The PDK used here is ASAP7 with modified .lib files: the timing, capacitance and power values were changed, while the .lef, .gds and wire RC files are unchanged. All results below are for the modified .lib, and differ from what the original PDK gives.

<file path="src/rtl/fetch_unit_if.sv">
// Bus bundle between the fetch stage, the instruction memory, the redirect source and decode.
// The master modport is the fetch_unit side; the slave modport is the surrounding pipeline/memory.
interface fetch_unit_if #(
  parameter int ADDR_WIDTH  = 16,
  parameter int INSTR_WIDTH = 32
);
  logic                   imem_req;
  logic [ADDR_WIDTH-1:0]  imem_addr;
  logic [INSTR_WIDTH-1:0] imem_rdata;
  logic                   redirect;
  logic [ADDR_WIDTH-1:0]  redirect_pc;
  logic                   instr_valid;
  logic                   instr_ready;
  logic [INSTR_WIDTH-1:0] instr;
  logic [ADDR_WIDTH-1:0]  instr_pc;

  modport master (
    output imem_req, imem_addr, instr_valid, instr, instr_pc,
    input  imem_rdata, redirect, redirect_pc, instr_ready
  );

  modport slave (
    input  imem_req, imem_addr, instr_valid, instr, instr_pc,
    output imem_rdata, redirect, redirect_pc, instr_ready
  );
endinterface

</file>
<file path="src/rtl/fetch_unit.sv">
// Instruction-fetch stage: PC, credit-limited requests to a 1-cycle memory, and a fetch buffer.
// Optional macro FETCH_PERF_EN adds pop / flush performance counters.

// Safety checker: the credit scheme must never let a return land in a full buffer.
module fetch_unit_chk #(
  parameter int FIFO_DEPTH = 4,
  parameter int CNT_W      = 3
) (
  input logic             i_clk,
  input logic             i_rst,
  input logic             i_push,
  input logic [CNT_W-1:0] i_count
);
  a_no_overflow: assert property (@(posedge i_clk) disable iff (i_rst)
    !(i_push && (i_count >= CNT_W'(FIFO_DEPTH))));
endmodule

module fetch_unit #(
  parameter int                    ADDR_WIDTH  = 16,
  parameter int                    INSTR_WIDTH = 32,
  parameter int                    FIFO_DEPTH  = 4,
  parameter logic [ADDR_WIDTH-1:0] RESET_PC    = {ADDR_WIDTH{1'b0}}
) (
  input  logic          i_clk,
  input  logic          i_rst,
  fetch_unit_if.master  io_bus
`ifdef FETCH_PERF_EN
  ,
  output logic [31:0]   o_perf_fetched,
  output logic [31:0]   o_perf_flushes
`endif
);
  localparam int PTR_W = $clog2(FIFO_DEPTH);
  localparam int CNT_W = PTR_W + 1;
  localparam logic [ADDR_WIDTH-1:0] PC_STEP  = ADDR_WIDTH'(4);
  localparam logic [ADDR_WIDTH-1:0] PC_ALIGN = ~ADDR_WIDTH'(3);

  typedef enum logic [1:0] {
    ST_START = 2'd0,
    ST_FETCH = 2'd1,
    ST_STALL = 2'd2
  } state_t;

  state_t                 r_state;
  state_t                 w_state_nxt;
  logic [ADDR_WIDTH-1:0]  r_pc;
  logic [ADDR_WIDTH-1:0]  r_req_pc;
  logic                   r_inflight;
  logic [CNT_W-1:0]       r_count;
  logic [PTR_W-1:0]       r_wr_ptr;
  logic [PTR_W-1:0]       r_rd_ptr;
  logic [INSTR_WIDTH-1:0] r_mem_instr [FIFO_DEPTH];
  logic [ADDR_WIDTH-1:0]  r_mem_pc    [FIFO_DEPTH];

  logic                   w_req;
  logic                   w_push;
  logic                   w_pop;
  logic [CNT_W-1:0]       w_count_nxt;
  logic [CNT_W-1:0]       w_occ_nxt;

  // Handshake decode, buffer occupancy and next-state selection
  always_comb begin
    w_state_nxt = r_state;
    w_push      = r_inflight & ~io_bus.redirect;
    w_pop       = (r_count != {CNT_W{1'b0}}) & io_bus.instr_ready & ~io_bus.redirect;
    w_req       = (r_state == ST_FETCH) & ~io_bus.redirect;
    w_count_nxt = r_count;

    if (io_bus.redirect) begin
      w_count_nxt = {CNT_W{1'b0}};
    end else begin
      case ({w_push, w_pop})
        2'b10:   w_count_nxt = r_count + CNT_W'(1);
        2'b01:   w_count_nxt = r_count - CNT_W'(1);
        default: w_count_nxt = r_count;
      endcase
    end

    // Credit = buffered entries plus the word still coming back from memory
    w_occ_nxt = w_count_nxt + CNT_W'(w_req);

    case (r_state)
      ST_START: w_state_nxt = ST_FETCH;
      ST_FETCH, ST_STALL: begin
        if (io_bus.redirect) begin
          w_state_nxt = ST_FETCH;
        end else if (w_occ_nxt >= CNT_W'(FIFO_DEPTH)) begin
          w_state_nxt = ST_STALL;
        end else begin
          w_state_nxt = ST_FETCH;
        end
      end
      default: w_state_nxt = ST_START;
    endcase
  end

  // State, PC, in-flight tracking and buffer pointers
  always_ff @(posedge i_clk or posedge i_rst) begin
    if (i_rst) begin
      r_state    <= ST_START;
      r_pc       <= RESET_PC;
      r_req_pc   <= RESET_PC;
      r_inflight <= 1'b0;
      r_count    <= {CNT_W{1'b0}};
      r_wr_ptr   <= {PTR_W{1'b0}};
      r_rd_ptr   <= {PTR_W{1'b0}};
    end else begin
      r_state    <= w_state_nxt;
      r_inflight <= w_req;
      r_count    <= w_count_nxt;
      if (w_req) begin
        r_req_pc <= r_pc;
      end
      if (io_bus.redirect) begin
        r_pc     <= io_bus.redirect_pc & PC_ALIGN;
        r_wr_ptr <= {PTR_W{1'b0}};
        r_rd_ptr <= {PTR_W{1'b0}};
      end else begin
        if (w_req) begin
          r_pc <= r_pc + PC_STEP;
        end
        if (w_push) begin
          r_wr_ptr <= r_wr_ptr + PTR_W'(1);
        end
        if (w_pop) begin
          r_rd_ptr <= r_rd_ptr + PTR_W'(1);
        end
      end
    end
  end

  // Buffer storage; contents are meaningless while count is zero
  always_ff @(posedge i_clk) begin
    if (w_push) begin
      r_mem_instr[r_wr_ptr] <= io_bus.imem_rdata;
      r_mem_pc[r_wr_ptr]    <= r_req_pc;
    end
  end

  assign io_bus.imem_req    = w_req;
  assign io_bus.imem_addr   = r_pc;
  assign io_bus.instr_valid = (r_count != {CNT_W{1'b0}});
  assign io_bus.instr       = r_mem_instr[r_rd_ptr];
  assign io_bus.instr_pc    = r_mem_pc[r_rd_ptr];

`ifdef FETCH_PERF_EN
  // Pops void during a redirect are excluded because w_pop already masks them
  always_ff @(posedge i_clk or posedge i_rst) begin
    if (i_rst) begin
      o_perf_fetched <= 32'd0;
      o_perf_flushes <= 32'd0;
    end else begin
      if (w_pop) begin
        o_perf_fetched <= o_perf_fetched + 32'd1;
      end
      if (io_bus.redirect) begin
        o_perf_flushes <= o_perf_flushes + 32'd1;
      end
    end
  end
`endif

  fetch_unit_chk #(.FIFO_DEPTH(FIFO_DEPTH), .CNT_W(CNT_W)) u_chk (
    .i_clk   (i_clk),
    .i_rst   (i_rst),
    .i_push  (w_push),
    .i_count (r_count)
  );
endmodule
</file>
<file path="src/flat_wrapper.sv">
// flat-port wrapper written by rule: the top's interface ports become plain ports
module fetch_unit_flat 
#(
  parameter int                    ADDR_WIDTH  = 16,
  parameter int                    INSTR_WIDTH = 32,
  parameter int                    FIFO_DEPTH  = 4,
  parameter logic [ADDR_WIDTH-1:0] RESET_PC    = {ADDR_WIDTH{1'b0}}
)
  (i_clk, i_rst, io_bus_imem_req, io_bus_imem_addr, io_bus_instr_valid, io_bus_instr, io_bus_instr_pc, io_bus_imem_rdata, io_bus_redirect, io_bus_redirect_pc, io_bus_instr_ready);
  fetch_unit_if #(.ADDR_WIDTH(ADDR_WIDTH), .INSTR_WIDTH(INSTR_WIDTH)) io_bus_i ();
  input  logic i_clk;
  input  logic i_rst;
  output wire logic [$bits(io_bus_i.imem_req)-1:0] io_bus_imem_req;
  output wire logic [$bits(io_bus_i.imem_addr)-1:0] io_bus_imem_addr;
  output wire logic [$bits(io_bus_i.instr_valid)-1:0] io_bus_instr_valid;
  output wire logic [$bits(io_bus_i.instr)-1:0] io_bus_instr;
  output wire logic [$bits(io_bus_i.instr_pc)-1:0] io_bus_instr_pc;
  input wire logic [$bits(io_bus_i.imem_rdata)-1:0] io_bus_imem_rdata;
  input wire logic [$bits(io_bus_i.redirect)-1:0] io_bus_redirect;
  input wire logic [$bits(io_bus_i.redirect_pc)-1:0] io_bus_redirect_pc;
  input wire logic [$bits(io_bus_i.instr_ready)-1:0] io_bus_instr_ready;
  assign io_bus_imem_req = io_bus_i.imem_req;
  assign io_bus_imem_addr = io_bus_i.imem_addr;
  assign io_bus_instr_valid = io_bus_i.instr_valid;
  assign io_bus_instr = io_bus_i.instr;
  assign io_bus_instr_pc = io_bus_i.instr_pc;
  assign io_bus_i.imem_rdata = io_bus_imem_rdata;
  assign io_bus_i.redirect = io_bus_redirect;
  assign io_bus_i.redirect_pc = io_bus_redirect_pc;
  assign io_bus_i.instr_ready = io_bus_instr_ready;
  fetch_unit #(.ADDR_WIDTH(ADDR_WIDTH), .INSTR_WIDTH(INSTR_WIDTH), .FIFO_DEPTH(FIFO_DEPTH), .RESET_PC(RESET_PC)) u_core (.i_clk(i_clk), .i_rst(i_rst), .io_bus(io_bus_i));
endmodule
</file>
<file path="config.mk">
export PLATFORM = asap7
export DESIGN_NAME = fetch_unit_flat
export DESIGN_NICKNAME = d
export VERILOG_FILES = /design/src/rtl/fetch_unit_if.sv /design/src/rtl/fetch_unit.sv /design/src/flat_wrapper.sv
export SDC_FILE = /design/constraint.sdc
export NUM_CORES = 1
export LEC_CHECK = 0
export ABC_AREA = 1
export BUFFER_PORTS_ARGS = -buffer_cell BUFx2_ASAP7_75t_R
export CAP_MARGIN = 40
export CORE_ASPECT_RATIO = 0.6
export CORE_UTILIZATION = 45
export CORNER = TC
export DETAILED_ROUTE_END_ITERATION = 8
export GPL_TIMING_DRIVEN = 0
export PLACE_DENSITY = 0.78
export SKIP_CTS_REPAIR_TIMING = 1
export SYNTH_ARGS = -nofsm -noshare
export SYNTH_HDL_FRONTEND = slang
export SYNTH_SLANG_ARGS = --single-unit
export TC_NLDM_LIB_FILES = /design/modified/asap7sc7p5t_AO_RVT_TT_nldm_211120.lib /design/modified/asap7sc7p5t_INVBUF_RVT_TT_nldm_220122.lib /design/modified/asap7sc7p5t_OA_RVT_TT_nldm_211120.lib /design/modified/asap7sc7p5t_SIMPLE_RVT_TT_nldm_211120.lib /design/modified/asap7sc7p5t_SEQ_RVT_TT_nldm_220123.lib
</file>
<file path="constraint.sdc">
# times in ps, capacitances in fF
create_clock -name i_clk -period 180 [get_ports i_clk]
set_clock_uncertainty 5 [all_clocks]
set_input_delay 9 -clock i_clk [delete_from_list [all_inputs] [get_ports i_clk]]
set_output_delay 9 -clock i_clk [all_outputs]
set_load 0.5 [all_outputs]
</file>
<file path="asap7_excerpts/config.mk">
# From asap7/config.mk (excerpt)
# The design's config.mk overrides what is set with ?=.
export DONT_USE_CELLS          = *x1p*_ASAP7* *xp*_ASAP7*
export DONT_USE_CELLS          += SDF* ICG*
export IO_PLACER_H             ?= M4
export IO_PLACER_V             ?= M5
export PLACE_DENSITY ?= 0.60
export MIN_ROUTING_LAYER       ?= M2
export MIN_CLK_ROUTING_LAYER   ?= M4
export MAX_ROUTING_LAYER       ?= M7
</file>
<file path="asap7_excerpts/tech.lef">
# From asap7/lef/asap7_tech_1x_201209.lef (excerpt)
LAYER M2
  TYPE ROUTING ;
  DIRECTION HORIZONTAL ;
  WIDTH 0.018 ;
  PITCH 0.045 0.036 ;
END M2
LAYER M3
  TYPE ROUTING ;
  DIRECTION VERTICAL ;
  PITCH 0.036 ;
  WIDTH 0.018 ;
END M3
LAYER M4
  TYPE ROUTING ;
  DIRECTION HORIZONTAL ;
  PITCH 0.048 ;
  WIDTH 0.024 ;
END M4
LAYER M5
  TYPE ROUTING ;
  DIRECTION VERTICAL ;
  PITCH 0.048 ;
  WIDTH 0.024 ;
END M5
LAYER M6
  TYPE ROUTING ;
  DIRECTION HORIZONTAL ;
  PITCH 0.064 ;
  WIDTH 0.032 ;
END M6
LAYER M7
  TYPE ROUTING ;
  DIRECTION VERTICAL ;
  PITCH 0.064 ;
  WIDTH 0.032 ;
  TYPE ROUTING ;
  DIRECTION VERTICAL ;
END M7
# From asap7/lef/asap7sc7p5t_28_R_1x_220121a.lef (excerpt)
SITE asap7sc7p5t
  CLASS CORE ;
  SIZE 0.054 BY 0.270 ;
END asap7sc7p5t
</file>
<file path="asap7_excerpts/setRC.tcl">
# From asap7/setRC.tcl (excerpt)
# kohm/um and fF/um, for estimates until the routed wires are extracted.
set_layer_rc -layer M2 -resistance 4.62311E-02 -capacitance 1.84542E-01
set_layer_rc -layer M3 -resistance 3.63251E-02 -capacitance 1.53955E-01
set_layer_rc -layer M4 -resistance 2.03083E-02 -capacitance 1.89434E-01
set_layer_rc -layer M5 -resistance 1.93005E-02 -capacitance 1.71593E-01
set_layer_rc -layer M6 -resistance 1.18619E-02 -capacitance 1.76146E-01
set_layer_rc -layer M7 -resistance 1.25311E-02 -capacitance 1.47030E-01
set_wire_rc -signal -resistance 3.23151E-02 -capacitance 1.73323E-01
set_wire_rc -clock -resistance 5.13971E-02 -capacitance 1.44549E-01
</file>
<file path="asap7_excerpts/modified/cells.lib">
/* modified .lib: these are not the original PDK's values */
/* An excerpt, not the whole library; the values are the modified ones that the flow read. Cells:
   for some kinds of gate, the type with the most instances after synthesis of the first run. It
   also covers part of the worst setup path after layout of the first run. Some of that path's arcs
   have their delay table, with only the index points near the path's slews and loads. Of an arc's
   conditions, only those that set its delay on the path are kept. Further tables are examples, with
   their first few index points only. Units and nominal conditions, the same in each file, are given
   once. Other cells, attributes and tables are omitted. */
/* /design/modified/asap7sc7p5t_AO_RVT_TT_nldm_211120.lib (modified) */
library (asap7sc7p5t_AO_RVT_TT_nldm_211120) {
  delay_model : table_lookup;
  capacitive_load_unit (1,ff);
  leakage_power_unit : "1pW";
  time_unit : "1ps";
  voltage_unit : "1V";
  nom_voltage : 0.7;
  lu_table_template (delay_template_7x7_x1) {
    variable_1 : input_net_transition;
    variable_2 : total_output_net_capacitance;
  }
  cell (AO21x1_ASAP7_75t_R) {
    area : 0.08748;
    leakage_power () {
      value : 132.253;
    }
    pin (Y) {
      direction : output;
      function : "(A1 * A2) + (B)";
      timing () {
        related_pin : "B";
        timing_sense : positive_unate;
        timing_type : combinational;
        when : "(!A1 * A2)";
        cell_fall (delay_template_7x7_x1) {
          index_1 ("5, 10, 20, 40, 80");
          index_2 ("0.72, 1.44");
          values ( \
            "20.3938, 23.384", \
            "21.6172, 24.6077", \
            "24.1251, 27.0956", \
            "28.3629, 31.4336", \
            "34.446, 37.6591" \
          );
        }
      }
    }
    pin (A1) {
      direction : input;
      capacitance : 0.45594;
    }
    pin (A2) {
      direction : input;
      capacitance : 0.467416;
    }
    pin (B) {
      direction : input;
      capacitance : 0.468004;
    }
  }
}
/* /design/modified/asap7sc7p5t_INVBUF_RVT_TT_nldm_220122.lib (modified) */
library (asap7sc7p5t_INVBUF_RVT_TT_nldm_211120) {
  lu_table_template (delay_template_7x7_x1) {
    variable_1 : input_net_transition;
    variable_2 : total_output_net_capacitance;
  }
  cell (BUFx2_ASAP7_75t_R) {
    area : 0.0729;
    leakage_power () {
      value : 177.354;
    }
    pin (Y) {
      direction : output;
      function : "A";
    }
    pin (A) {
      direction : input;
      capacitance : 0.475508;
    }
  }
  cell (BUFx3_ASAP7_75t_R) {
    area : 0.08748;
    pin (Y) {
      direction : output;
      function : "A";
      timing () {
        related_pin : "A";
        timing_sense : positive_unate;
        timing_type : combinational;
        cell_rise (delay_template_7x7_x1) {
          index_1 ("10, 20, 40, 80");
          index_2 ("1.44, 2.88");
          values ( \
            "12.3178, 14.0422", \
            "14.6875, 16.3948", \
            "18.4515, 20.2097", \
            "23.532, 25.3858" \
          );
        }
      }
    }
    pin (A) {
      direction : input;
      capacitance : 0.560335;
    }
  }
  cell (INVx1_ASAP7_75t_R) {
    area : 0.04374;
    leakage_power () {
      value : 56.7863;
    }
    pin (Y) {
      direction : output;
      function : "!A";
      timing () {
        related_pin : "A";
        timing_sense : negative_unate;
        timing_type : combinational;
        cell_rise (delay_template_7x7_x1) {
          index_1 ("5, 10");
          index_2 ("0.72, 1.44");
          values ( \
            "5.94015, 8.46348", \
            "7.48145, 9.98967" \
          );
        }
      }
    }
    pin (A) {
      direction : input;
      capacitance : 0.570334;
    }
  }
}
/* /design/modified/asap7sc7p5t_OA_RVT_TT_nldm_211120.lib (modified) */
library (asap7sc7p5t_OA_RVT_TT_nldm_211120) {
  lu_table_template (delay_template_7x7_x1) {
    variable_1 : input_net_transition;
    variable_2 : total_output_net_capacitance;
  }
  power_lut_template (power_template_7x7_x1) {
    variable_1 : input_transition_time;
    variable_2 : total_output_net_capacitance;
  }
  cell (OA21x2_ASAP7_75t_R) {
    area : 0.10206;
    leakage_power () {
      value : 323.636;
    }
    pin (Y) {
      direction : output;
      function : "(A1 * B) + (A2 * B)";
      timing () {
        related_pin : "A1";
        timing_sense : positive_unate;
        timing_type : combinational;
        cell_rise (delay_template_7x7_x1) {
          index_1 ("5, 10");
          index_2 ("1.44, 2.88, 5.76");
          values ( \
            "13.883, 16.3104, 20.5234", \
            "14.8841, 17.3098, 21.5176" \
          );
        }
      }
      internal_power () {
        related_pin : "B";
        when : "(!A1 * A2)";
        rise_power (power_template_7x7_x1) {
          index_1 ("5, 10, 20");
          index_2 ("1.44, 2.88");
          values ( \
            "0.14932, 0.156536", \
            "0.146137, 0.153135", \
            "0.142539, 0.145779" \
          );
        }
      }
    }
    pin (A1) {
      direction : input;
      capacitance : 0.42156;
    }
    pin (A2) {
      direction : input;
      capacitance : 0.444517;
    }
    pin (B) {
      direction : input;
      capacitance : 0.435217;
    }
  }
}
/* /design/modified/asap7sc7p5t_SIMPLE_RVT_TT_nldm_211120.lib (modified) */
library (asap7sc7p5t_SIMPLE_RVT_TT_nldm_211120) {
  lu_table_template (delay_template_7x7_x1) {
    variable_1 : input_net_transition;
    variable_2 : total_output_net_capacitance;
  }
  power_lut_template (power_template_7x7_x1) {
    variable_1 : input_transition_time;
    variable_2 : total_output_net_capacitance;
  }
  cell (AND3x1_ASAP7_75t_R) {
    area : 0.08748;
    leakage_power () {
      value : 187.414;
    }
    pin (Y) {
      direction : output;
      function : "(A * B * C)";
      timing () {
        related_pin : "A";
        timing_sense : positive_unate;
        timing_type : combinational;
        cell_rise (delay_template_7x7_x1) {
          index_1 ("5, 10, 20");
          index_2 ("0.72, 1.44, 2.88");
          values ( \
            "22.1222, 25.9425, 32.4757", \
            "23.431, 27.299, 33.7572", \
            "26.3258, 30.0825, 36.6044" \
          );
        }
      }
    }
    pin (A) {
      direction : input;
      capacitance : 0.560267;
    }
    pin (B) {
      direction : input;
      capacitance : 0.525364;
    }
    pin (C) {
      direction : input;
      capacitance : 0.524675;
    }
  }
  cell (NAND2x1_ASAP7_75t_R) {
    area : 0.08748;
    leakage_power () {
      value : 117.694;
    }
    pin (Y) {
      direction : output;
      function : "(!A) + (!B)";
      timing () {
        related_pin : "A";
        timing_sense : negative_unate;
        timing_type : combinational;
        cell_rise (delay_template_7x7_x1) {
          index_1 ("10, 20");
          index_2 ("0.72, 1.44, 2.88");
          values ( \
            "10.8833, 13.6386, 18.8246", \
            "14.1756, 16.879, 22.1293" \
          );
        }
      }
      internal_power () {
        related_pin : "B";
        rise_power (power_template_7x7_x1) {
          index_1 ("5, 10");
          index_2 ("0.72, 1.44");
          values ( \
            "0.160933, 0.167335", \
            "0.154602, 0.159617" \
          );
        }
      }
    }
    pin (A) {
      direction : input;
      capacitance : 1.02979;
    }
    pin (B) {
      direction : input;
      capacitance : 1.02994;
    }
  }
  cell (NOR2x1_ASAP7_75t_R) {
    area : 0.08748;
    leakage_power () {
      value : 127.197;
    }
    pin (Y) {
      direction : output;
      function : "(!A * !B)";
      timing () {
        related_pin : "A";
        timing_sense : negative_unate;
        timing_type : combinational;
        cell_rise (delay_template_7x7_x1) {
          index_1 ("5, 10");
          index_2 ("0.72, 1.44, 2.88");
          values ( \
            "9.11622, 11.872, 17.301", \
            "10.5931, 13.3707, 18.8279" \
          );
        }
      }
    }
    pin (A) {
      direction : input;
      capacitance : 0.821115;
    }
    pin (B) {
      direction : input;
      capacitance : 0.834088;
    }
  }
  cell (OR3x1_ASAP7_75t_R) {
    area : 0.08748;
    leakage_power () {
      value : 161.022;
    }
    pin (Y) {
      direction : output;
      function : "(A) + (B) + (C)";
      timing () {
        related_pin : "A";
        timing_sense : positive_unate;
        timing_type : combinational;
        cell_rise (delay_template_7x7_x1) {
          index_1 ("5, 10, 20");
          index_2 ("0.72, 1.44, 2.88");
          values ( \
            "9.57938, 11.7828, 15.9701", \
            "10.7859, 12.9851, 17.1791", \
            "12.8559, 15.0605, 19.259" \
          );
        }
      }
    }
    pin (A) {
      direction : input;
      capacitance : 0.402226;
    }
    pin (B) {
      direction : input;
      capacitance : 0.376082;
    }
    pin (C) {
      direction : input;
      capacitance : 0.376277;
    }
  }
  cell (TIEHIx1_ASAP7_75t_R) {
    area : 0.04374;
    leakage_power () {
      value : 1.53446;
    }
    pin (H) {
      direction : output;
      function : "1";
    }
  }
  cell (XOR2x2_ASAP7_75t_R) {
    area : 0.16038;
    leakage_power () {
      value : 335.013;
    }
    pin (Y) {
      direction : output;
      function : "(A * !B) + (!A * B)";
      timing () {
        related_pin : "A";
        timing_sense : positive_unate;
        timing_type : combinational;
        when : "!B";
        cell_rise (delay_template_7x7_x1) {
          index_1 ("5, 10");
          index_2 ("1.44, 2.88, 5.76");
          values ( \
            "23.5173, 27.5057, 34.3412", \
            "24.7488, 28.7345, 35.5699" \
          );
        }
      }
    }
    pin (A) {
      direction : input;
      capacitance : 0.718253;
    }
    pin (B) {
      direction : input;
      capacitance : 0.758184;
    }
  }
}
/* /design/modified/asap7sc7p5t_SEQ_RVT_TT_nldm_220123.lib (modified) */
library (asap7sc7p5t_SEQ_RVT_TT_nldm_220123) {
  lu_table_template (delay_template_7x7) {
    variable_1 : input_net_transition;
    variable_2 : total_output_net_capacitance;
  }
  power_lut_template (passive_power_template_7x1) {
    variable_1 : input_transition_time;
  }
  cell (DFFASRHQNx1_ASAP7_75t_R) {
    area : 0.37908;
    pin (QN) {
      direction : output;
      function : "IQN";
      timing () {
        related_pin : "CLK";
        timing_sense : non_unate;
        timing_type : rising_edge;
        cell_fall (delay_template_7x7) {
          index_1 ("10, 20");
          index_2 ("0.72, 1.44, 2.88");
          values ( \
            "35.6583, 39.5062, 45.504", \
            "37.8742, 41.7232, 47.7221" \
          );
        }
      }
    }
    pin (CLK) {
      direction : input;
      capacitance : 0.45827;
    }
    pin (D) {
      direction : input;
      capacitance : 0.556062;
    }
    pin (RESETN) {
      direction : input;
      capacitance : 0.732392;
    }
    pin (SETN) {
      direction : input;
      capacitance : 1.06866;
    }
    ff (IQN,IQNN) {
      clear : "!SETN";
      clocked_on : "CLK";
      next_state : "!D";
      preset : "!RESETN";
    }
  }
  cell (DFFHQNx1_ASAP7_75t_R) {
    area : 0.2916;
    leakage_power () {
      value : 317.037;
    }
    pin (QN) {
      direction : output;
      function : "IQN";
    }
    pin (CLK) {
      direction : input;
      capacitance : 0.469989;
      internal_power () {
        when : "(!D * !QN)";
        fall_power (passive_power_template_7x1) {
          index_1 ("5, 10");
          values ( \
            "0.430378, 0.427804" \
          );
        }
      }
    }
    pin (D) {
      direction : input;
      capacitance : 0.553234;
    }
    ff (IQN,IQNN) {
      clocked_on : "CLK";
      next_state : "!D";
    }
  }
}
</file>
(results with the modified .lib)
# Word level (Yosys, flattened, before mapping)
# Memories as Yosys holds them, arrays and structs flattened.
# Index checks and enable logic that the tools add are counted.
# classes
addsub	6
n_lt_le_gt_ge	1
eq_ne	4
n_mux	13
n_bitwise	5
reduce_logical	6
# op_table
operator	n
$mux W16	2
$add A16 B3 Y16 const B	1
$mux W2	6
$pmux W3 S2	1
$reduce_bool A2 Y1	3
$add A2 B1 Y2 const B	2
$and A1 B1 Y1	4
$eq A2 B1 Y1 const B	2
$eq A2 B2 Y1 const B	2
$pmux W2 S2	1
$add A3 B1 Y3	1
$add A3 B1 Y3 const B	1
$ge A3 B3 Y1 const B	1
$mux W3	1
$reduce_bool A3 Y1	1
$sub A3 B1 Y3 const B	1
$logic_not A2 Y1	1
$mux W1	2
$reduce_or A2 Y1	1
$not A1 Y1	1
# word_totals
ff_bits	42
ram_bits	192
inputBits	52
output_inout_bits	66
word_cells	44
memories	2
# mem_list
name	depth	word_bits	rd	rd_ports_with_merged_regs	write_ports	line	rtl
u_core.r_mem_instr	4	32	1	0	1	fetch_unit.sv:52	logic [INSTR_WIDTH-1:0] r_mem_instr [FIFO_DEPTH];
u_core.r_mem_pc	4	16	1	0	1	fetch_unit.sv:53	logic [ADDR_WIDTH-1:0] r_mem_pc [FIFO_DEPTH];

# Depth between registers and ports, before layout
# Gate-level depths: netlist of the first run.
# depth
word_depth	11
ltp_mapped	11

# Least setup slack after synthesis of the first run
# OpenSTA, ideal clock, no wires.
# synth_path
path_kind	reg-to-reg
start	register u_core.r_count[0]
end	register u_core.r_state[0]
setup_time_ps	12.5
arrival_ps	168.3
t_required_ps	162.5
path_slack_ps	-5.8
stages_incl_launch_ff	10
n_path_buf	0
period_less_slack_ps	185.8
path_cell_list	DFFASRHQNx1 NAND2x2 NOR2x1 OAI21x1 OAI21x1 AOI21x1 NOR2x2 OAI21x1 NAND2x1 OAI21x1
# synth_via
elab_chain_cells	11
word_cells_on_any_way	14
# synth_rtl
item	line	rtl
from (decl)	fetch_unit.sv:49	logic [CNT_W-1:0] r_count;
from (signal assigned)	fetch_unit.sv:104	r_count <= {CNT_W{1'b0}};
from (signal assigned)	fetch_unit.sv:110	r_count <= w_count_nxt;
$reduce_bool A3 Y1	fetch_unit.sv:65	w_pop = (r_count != {CNT_W{1'b0}}) & io_bus.instr_ready & ~io_bus.redirect;
$and A1 B1 Y1 (2 in series)	fetch_unit.sv:65	
$eq A2 B1 Y1 or $eq A2 B2 Y1 (tied branches)	fetch_unit.sv:72	case ({w_push, w_pop})
$pmux W3 S2 (*)	fetch_unit.sv:72	
$mux W3 (*)	fetch_unit.sv:69	if (io_bus.redirect) begin
net u_core.w_count_nxt[2]	fetch_unit.sv:58	logic [CNT_W-1:0] w_count_nxt;
$add A3 B1 Y3 (*)	fetch_unit.sv:80	w_occ_nxt = w_count_nxt + CNT_W'(w_req);
$ge A3 B3 Y1 (*)	fetch_unit.sv:87	end else if (w_occ_nxt >= CNT_W'(FIFO_DEPTH)) begin
$mux W2 (*)	fetch_unit.sv:87	
$mux W2 (*)	fetch_unit.sv:85	if (io_bus.redirect) begin
$pmux W2 S2 (*)	fetch_unit.sv:82	case (r_state)
net u_core.w_state_nxt[0]	fetch_unit.sv:45	state_t w_state_nxt;
to (signal assigned)	fetch_unit.sv:108	r_state <= w_state_nxt;
to (decl)	fetch_unit.sv:44	state_t r_state;
# Mark *: on every way through the listed nets, which the timed path passes. The rest lies on a longest branch.
# A chain may end at the register's enable or synchronous reset.

# Worst setup path after layout of the first run
# layout_path
start	register u_core.r_rd_ptr[1]
end	output port io_bus_instr[11]
# layout_via
elab_chain_cells	1
# layout_rtl
item	line	rtl
from (decl)	fetch_unit.sv:51	logic [PTR_W-1:0] r_rd_ptr;
from (signal assigned)	fetch_unit.sv:106	r_rd_ptr <= {PTR_W{1'b0}};
from (signal assigned)	fetch_unit.sv:117	r_rd_ptr <= {PTR_W{1'b0}};
from (signal assigned)	fetch_unit.sv:126	r_rd_ptr <= r_rd_ptr + PTR_W'(1);
$mem_v2 Z4 W32	n/a	
to (decl)	flat_wrapper.sv:16	output wire logic [$bits(io_bus_i.instr)-1:0] io_bus_instr;
# No other way between the ends.

# Use of the excerpt's cells after synthesis of the first run
# synth_cells_by_type
lib_cell	n	total_area_um2
NAND2x1	242	21.170
AO21x1	212	18.546
BUFx2	212	15.455
OA21x2	187	19.085
DFFHQNx1	184	53.654
INVx1	56	2.449
BUFx3	41	3.587
DFFASRHQNx1	38	14.405
NOR2x1	33	2.887
OR3x1	10	0.875
AND3x1	3	0.262
XOR2x2	2	0.321
TIEHIx1	1	0.044
other types (18)	84	10.060
total	1305	162.800

# Worst setup path after layout of the first run, arc by arc
# Extracted parasitics: loads include the wires, and delays are computed at the effective capacitance, not at the whole load.
# layout_launch
path_kind	reg-to-output
launch_clock_arrival_ps	56.3
# layout_arcs
lib_cell	arc	edges	input_wire_delay_ps	in_slew_ps	fanout	load_fF	cell_delay_ps
DFFASRHQNx1	CLK->QN	rise->fall	0.0	14.1	2	1.84	42.0
BUFx3	A->Y	fall->fall	0.1	20.6	10	9.07	22.1
BUFx2	A->Y	fall->fall	2.3	20.6	10	7.00	24.0
AO21x1	B->Y	fall->fall	1.6	22.2	1	0.53	23.8
AO21x1	B->Y	fall->fall	0.0	8.5	1	1.26	23.4
NAND2x1	A->Y	fall->rise	0.1	13.3	1	2.25	17.4
BUFx3	A->Y	rise->rise	0.7	24.5	1	0.81	14.8
# layout_capture
arrival_ps	228.9
t_required_ps	166.0
path_slack_ps	-62.9

(results with the modified .lib)
==> results of run 1 <==
per-layer routing:
| metal | routed length (µm) | vias up | share of wire, % |
|---|---|---|---|
| M1 | - | 4671 | - |
| M2 | 1590 | 6678 | 41 |
| M3 | 1790 | 770 | 46 |
| M4 | 390 | 107 | 10 |
| M5 | 106 | 0 | 2.7 |
| M6 | 0 | 0 | 0 |
| M7 | 0 | - | 0 |
power breakdown:
| part | switching (µW) | total (µW) | internal [µW] |
|---|---|---|---|
| Combinational | 1110 | 2790 | 1680 |
| Sequential | 606 | 2620 | 2010 |
| Clock | 520 | 960 | 440 |
placed cells by master (no fill, tap or decap), types with 10 or more instances in the layout:
cell type and instances:
OA21x2 187, OR3x1 10, AO21x1 212, BUFx6f 68, NOR2x1 28, OAI21x1 32
INVx1 47, TIEHIx1 38, BUFx12f 35, NAND2x1 133, BUFx3 75, BUFx16f 13
BUFx2 348, DFFASRHQNx1 38, NAND2x2 113, INVx2 10, BUFx4f 16, DFFHQNx1 184
cell type report:
type,count,area (µm²)
tie,42,1.84
multi-input combinational,749,77.3
fill,1607,146
inverter,61,2.97
sequential,222,68.1
timing repair buffer,371,34.1
tap,108,3.15
clock inverter,4,0.335
buffer,170,19.0
clock buffer,20,5.06
kinds of logic (layout without fill, tap and decap cells):
family          count (synthesis)  count (layout)  synth area share [%]
xor+xnor                        3               3                 0.296
compound gates                443             443                  26.3
buf+inv                       332             626                  14.8
simple gates                  303             303                  16.7
other cells                     2              42                0.0537
flops                         222             222                  41.8
path summary, 6_finish.rpt:
path                                             start                          end  depth (start not counted)
max in group asynchronous                        i_rst  u_core.io_bus.imem_addr[11]                          7
hold reg to reg            u_core.io_bus.imem_addr[15]  u_core.io_bus.imem_addr[15]                          1
min in group asynchronous                        i_rst            u_core.r_state[1]                          6
setup reg to reg                    u_core.r_wr_ptr[0]    u_core.r_mem_instr[3][26]                          9
setup / recovery                    u_core.r_rd_ptr[1]             io_bus_instr[11]                          6
hold / removal                      io_bus_instr_ready            u_core.r_count[0]                          7
tightest hold or removal path: cells and delay by family:
family / cells / cell delay [ps]
buffers and inverters: 4 / 33
AOI/OAI and AO/OA: 3 / 28
metrics by stage:
step	area [µm²]	hold WS (ps)	util, %	instances
after floorplan	165	7.21	-	1345
after global placement	176	19.7	49.2	1563
after detailed placement	176	19.8	49.3	1565
after CTS	182	-39.3	50.8	1589
after global routing	212	-0.849	59.3	1747
final	212	-0.699	59.3	1747
state kept, by name (all words and copies together) (netlist names):
| name | cells |
|---|---|
| u_core.r_req_pc | 14 |
| u_core.r_inflight | 1 |
| u_core.r_count | 3 |
| u_core.r_mem_pc | 56 |
| u_core.r_state | 2 |
| u_core.r_mem_instr | 128 |
| u_core.r_wr_ptr | 2 |
| u_core.io_bus.imem_addr | 14 |
| u_core.r_rd_ptr | 2 |
==> run metrics, run 1 <==
Slew HR 87.0%; Yosys warnings 1; row count 54; worst setup path category reg2out; Final Hold Vio Count 1; Die ar. 444 µm²; # H-tree levels 1; Global Route M4 Usage 1.82%; DR vias/cell 7.00; total track usage 9.06%; synthesized flop and latch total 222; failing checks hold timing, setup timing; DIE WIDTH 26.6 µm; # setup viols final 192; CP max stage cell DFFASRHQNx1; first-pass GRT wire length ~5.3 mm; CP delay by family, top buffers and inverters; FMAX 4.12 GHz; pre-CTS WS -28.8 ps; crit start category register; top cell type's share of synthesized area 33.0%; WP data required 166 ps; vias in the first global route 10400; clock slew at reported path FFs 15 ps; gr ovfl total 0; die height between 15 and 20 µm; worst hold slack -0.699 ps; maximum vdd ir drop 0.0104 V; most common cell in the netlist NAND2x1; Area Growth Syn to Fin 30.1%; Max Cap Viol 0; IO buf count 110; worst path bufs/invs 3; clk buf depth 3; Worst R2R Setup Slack -20 ps; worst skew pair latency 57 ps; RSZ-0062 raised after global routing true; grt M3 use about 16%; CP Cell Sequence BUFx3, BUFx2, AO21x1, AO21x1, NAND2x1, BUFx3; largest net degree at the start of global routing 24; M2 Use GR 24.3%; synth cell count leaders NAND2x1, AO21x1, BUFx2; final worst slack -62.9 ps; worst-margin pin slew about 42 ps; CTS buffer count 14; synthesized area per cell 0.125 µm²; via count 12200; Antenna Nets Post-Route 0; leakage around 0.3 µW; Seq/Total Area, Yosys 41.8%; share of post-route cells with drive strength above 1 approximately 54%; power per cell area 30000 nW/µm²; DR iter-0 viols 248; initial cell density of the core 45.5%; maximum fanout along the worst path 10; fin crit share 135%; Worst EP arrival approximately 230 ps; Syn Inst Count ~1300; Area contributors post-synth DFFHQNx1, NAND2x1, OA21x2; Yosys cell types 31; # DRC 0; Async S/R FF share, synth 17.1%; core box area 357 µm²; Post-Route WL 3.88 mm; Diodes inserted 0; Post-Syn Area about 160 µm²; most used routing layer M2; GPL Wtd Cong 0.559; Root Buffer BUFx8; DR pass1 iterations 4; Synth area leader DFFHQNx1; post-layout min period roughly 240 ps; num ports roughly 120; Hold Crit Class in2reg; Slowest Stage Delay on Critical Path 42 ps; post-detail-place hpwl 2.49 mm; CTS tree built; DR WL/cell 2.22 µm; nets@finish 1683; Main synth FF type DFFHQNx1; Power Total 6360 µW; status complete, but fails checks; crit end category output port; clock net sink count ~220; Setup TNS Final -3687 ps; count of pins over their slew limit 0
No activity file was read; power rests on OpenSTA's default activity.
==> run 2, diff against run 1 <==
MAX_ROUTING_LAYER = M5   (was not set)
(results with the modified .lib)
==> run 2 against run 1 <==
Register-to-register slack got worse by 4 ps. Core utilization about the same. The flow still finishes with violations (hold timing, setup timing). Wire length about the same. Fmax about the same. First-iteration DRC count decreased by 13%. Clock power about the same. Critical path type unchanged.
==> run metrics, run 2 (synthesis results as in run 1) <==
max reg flops 128 (unchanged); final worst slack -62.6 ps (was -62.9 ps); CTS buffer count 14 (unchanged); Post-Route WL 3.87 mm (was 3.88 mm); nets@finish 1672 (was 1683); initial cell density of the core 45.5% (unchanged); Area Growth Syn to Fin 30.2% (was 30.1%); die height 16.7 µm (unchanged); RSZ-0062 raised after global routing true (unchanged); DR iter-0 viols 215 (was 248); post-detail-place hpwl 2.49 mm (unchanged); Largest regs u_core.r_mem_instr x128, u_core.r_mem_pc x56 (unchanged); Diodes inserted 0 (unchanged); maximum fanout along the worst path 8 (was 10); count of pins over their slew limit 0 (unchanged); # DRC 0 (unchanged); # setup viols final 224 (was 192); register with the most flip-flops u_core.r_mem_instr (unchanged); Root Buffer BUFx8 (unchanged); crit end category output port (unchanged); most common cell after layout, fill and taps aside BUFx2 (unchanged); clock net sink count 222 (unchanged); maximum vdd ir drop 0.0112 V (was 0.0104 V); DR pass1 iterations 4 (unchanged); leakage 0.300 µW (was 0.296 µW); num ports 118 (unchanged); Slew HR 86.8% (was 87.0%); DIE WIDTH 26.6 µm (unchanged); Final Hold Vio Count 1 (unchanged); Max Cap Viol 0 (unchanged); worst setup path category reg2out (unchanged); worst hold slack -0.638 ps (was -0.699 ps); GPL Wtd Cong 0.614 (was 0.559); Setup TNS Final -4094 ps (was -3687 ps); worst-margin pin slew 42.2 ps (was 41.7 ps); Die ar. 444 µm² (unchanged); Hold Crit Class in2reg (unchanged); power per cell area 29800 nW/µm² (was 30000 nW/µm²); Power Total 6320 µW (was 6360 µW); row count 54 (unchanged); status complete, but fails checks (unchanged); # H-tree levels 1 (unchanged); DR WL/cell 2.23 µm (was 2.22 µm); IO buf count 110 (unchanged); Finished Core Util 59.3% (about the same); core box area 357 µm² (unchanged); Worst EP arrival 229 ps (about the same); first-pass GRT wire length 5.29 mm (was 5.28 mm); DR vias/cell 6.96 (was 7.00); fin crit share 135% (about the same); largest net degree at the start of global routing 24 (unchanged); failing checks hold timing, setup timing (unchanged); clock slew at reported path FFs 15 ps (about the same); gr ovfl total 0 (unchanged); WP data required 166 ps (about the same); pre-CTS WS -28.9 ps (was -28.8 ps); post-layout min period 243 ps (about the same); FMAX 4.12 GHz (about the same); worst skew pair latency 57 ps (about the same); share of post-route cells with drive strength above 1 54.0% (was 54.5%); CTS tree built (unchanged); total track usage 11.8% (was 9.06%); clk buf depth 3 (unchanged); commonest non-fill, non-tap cells in the layout BUFx2, AO21x1, OA21x2 (unchanged); crit start category register (unchanged); vias in the first global route 10400 (about the same); via count 12100 (was 12200); Antenna Nets Post-Route 0 (unchanged)
## run 2: power breakdown
| group | total, µW | internal (µW) | switching [µW] |
|---|---|---|---|
| clock network | 963 | 440 | 523 |
| logic | 2740 | 1640 | 1100 |
| registers | 2610 | 2010 | 603 |
## run 2: final cells by class
cell class / count / area (µm²)
inverter: 61 / 2.95
tie: 42 / 1.84
sequential: 222 / 68.1
fill: 1598 / 145
multi-input combinational: 749 / 77.2
timing repair buffer: 384 / 36.2
buffer: 146 / 17.2
clock buffer: 20 / 5.06
clock inverter: 4 / 0.335
tap: 108 / 3.15
## run 2: critical path: stages (launching register included)
cell,delay [ps]
DFFASRHQNx1,51
INVx2,11
BUFx6f,16
BUFx4,22
AO21x1,21
AO21x1,24
NAND2x1,10
BUFx2,13
## run 2: worst paths after layout
kind                       cells past startpoint  slack (ps)                           to                   startpoint
min                                            7        -0.6            u_core.r_count[0]           io_bus_instr_ready
min reg2reg                                    1          33  u_core.io_bus.imem_addr[15]  u_core.io_bus.imem_addr[15]
max in group asynchronous                      7         120  u_core.io_bus.imem_addr[10]                        i_rst
min in group asynchronous                      6           3   u_core.io_bus.imem_addr[4]                        i_rst
max reg2reg                                   10         -23    u_core.r_mem_instr[0][27]            u_core.r_inflight
max                                            7         -63             io_bus_instr[20]           u_core.r_rd_ptr[0]
## run 2: routing by layer
metal,up-vias,routed length [µm],global-route usage [%]
M7,-,0,-
M6,0,0,-
M4,115,400,1.78
M1,4649,-,-
M5,0,117,1.87
M2,6564,1580,24.4
M3,748,1780,16.4
## run 2: stage by stage
step                cells  cell area [µm²]
floorplan            1345              165
global placement     1563              176
detailed placement   1565              176
CTS                  1589              182
global route         1736              212
finish               1736              212
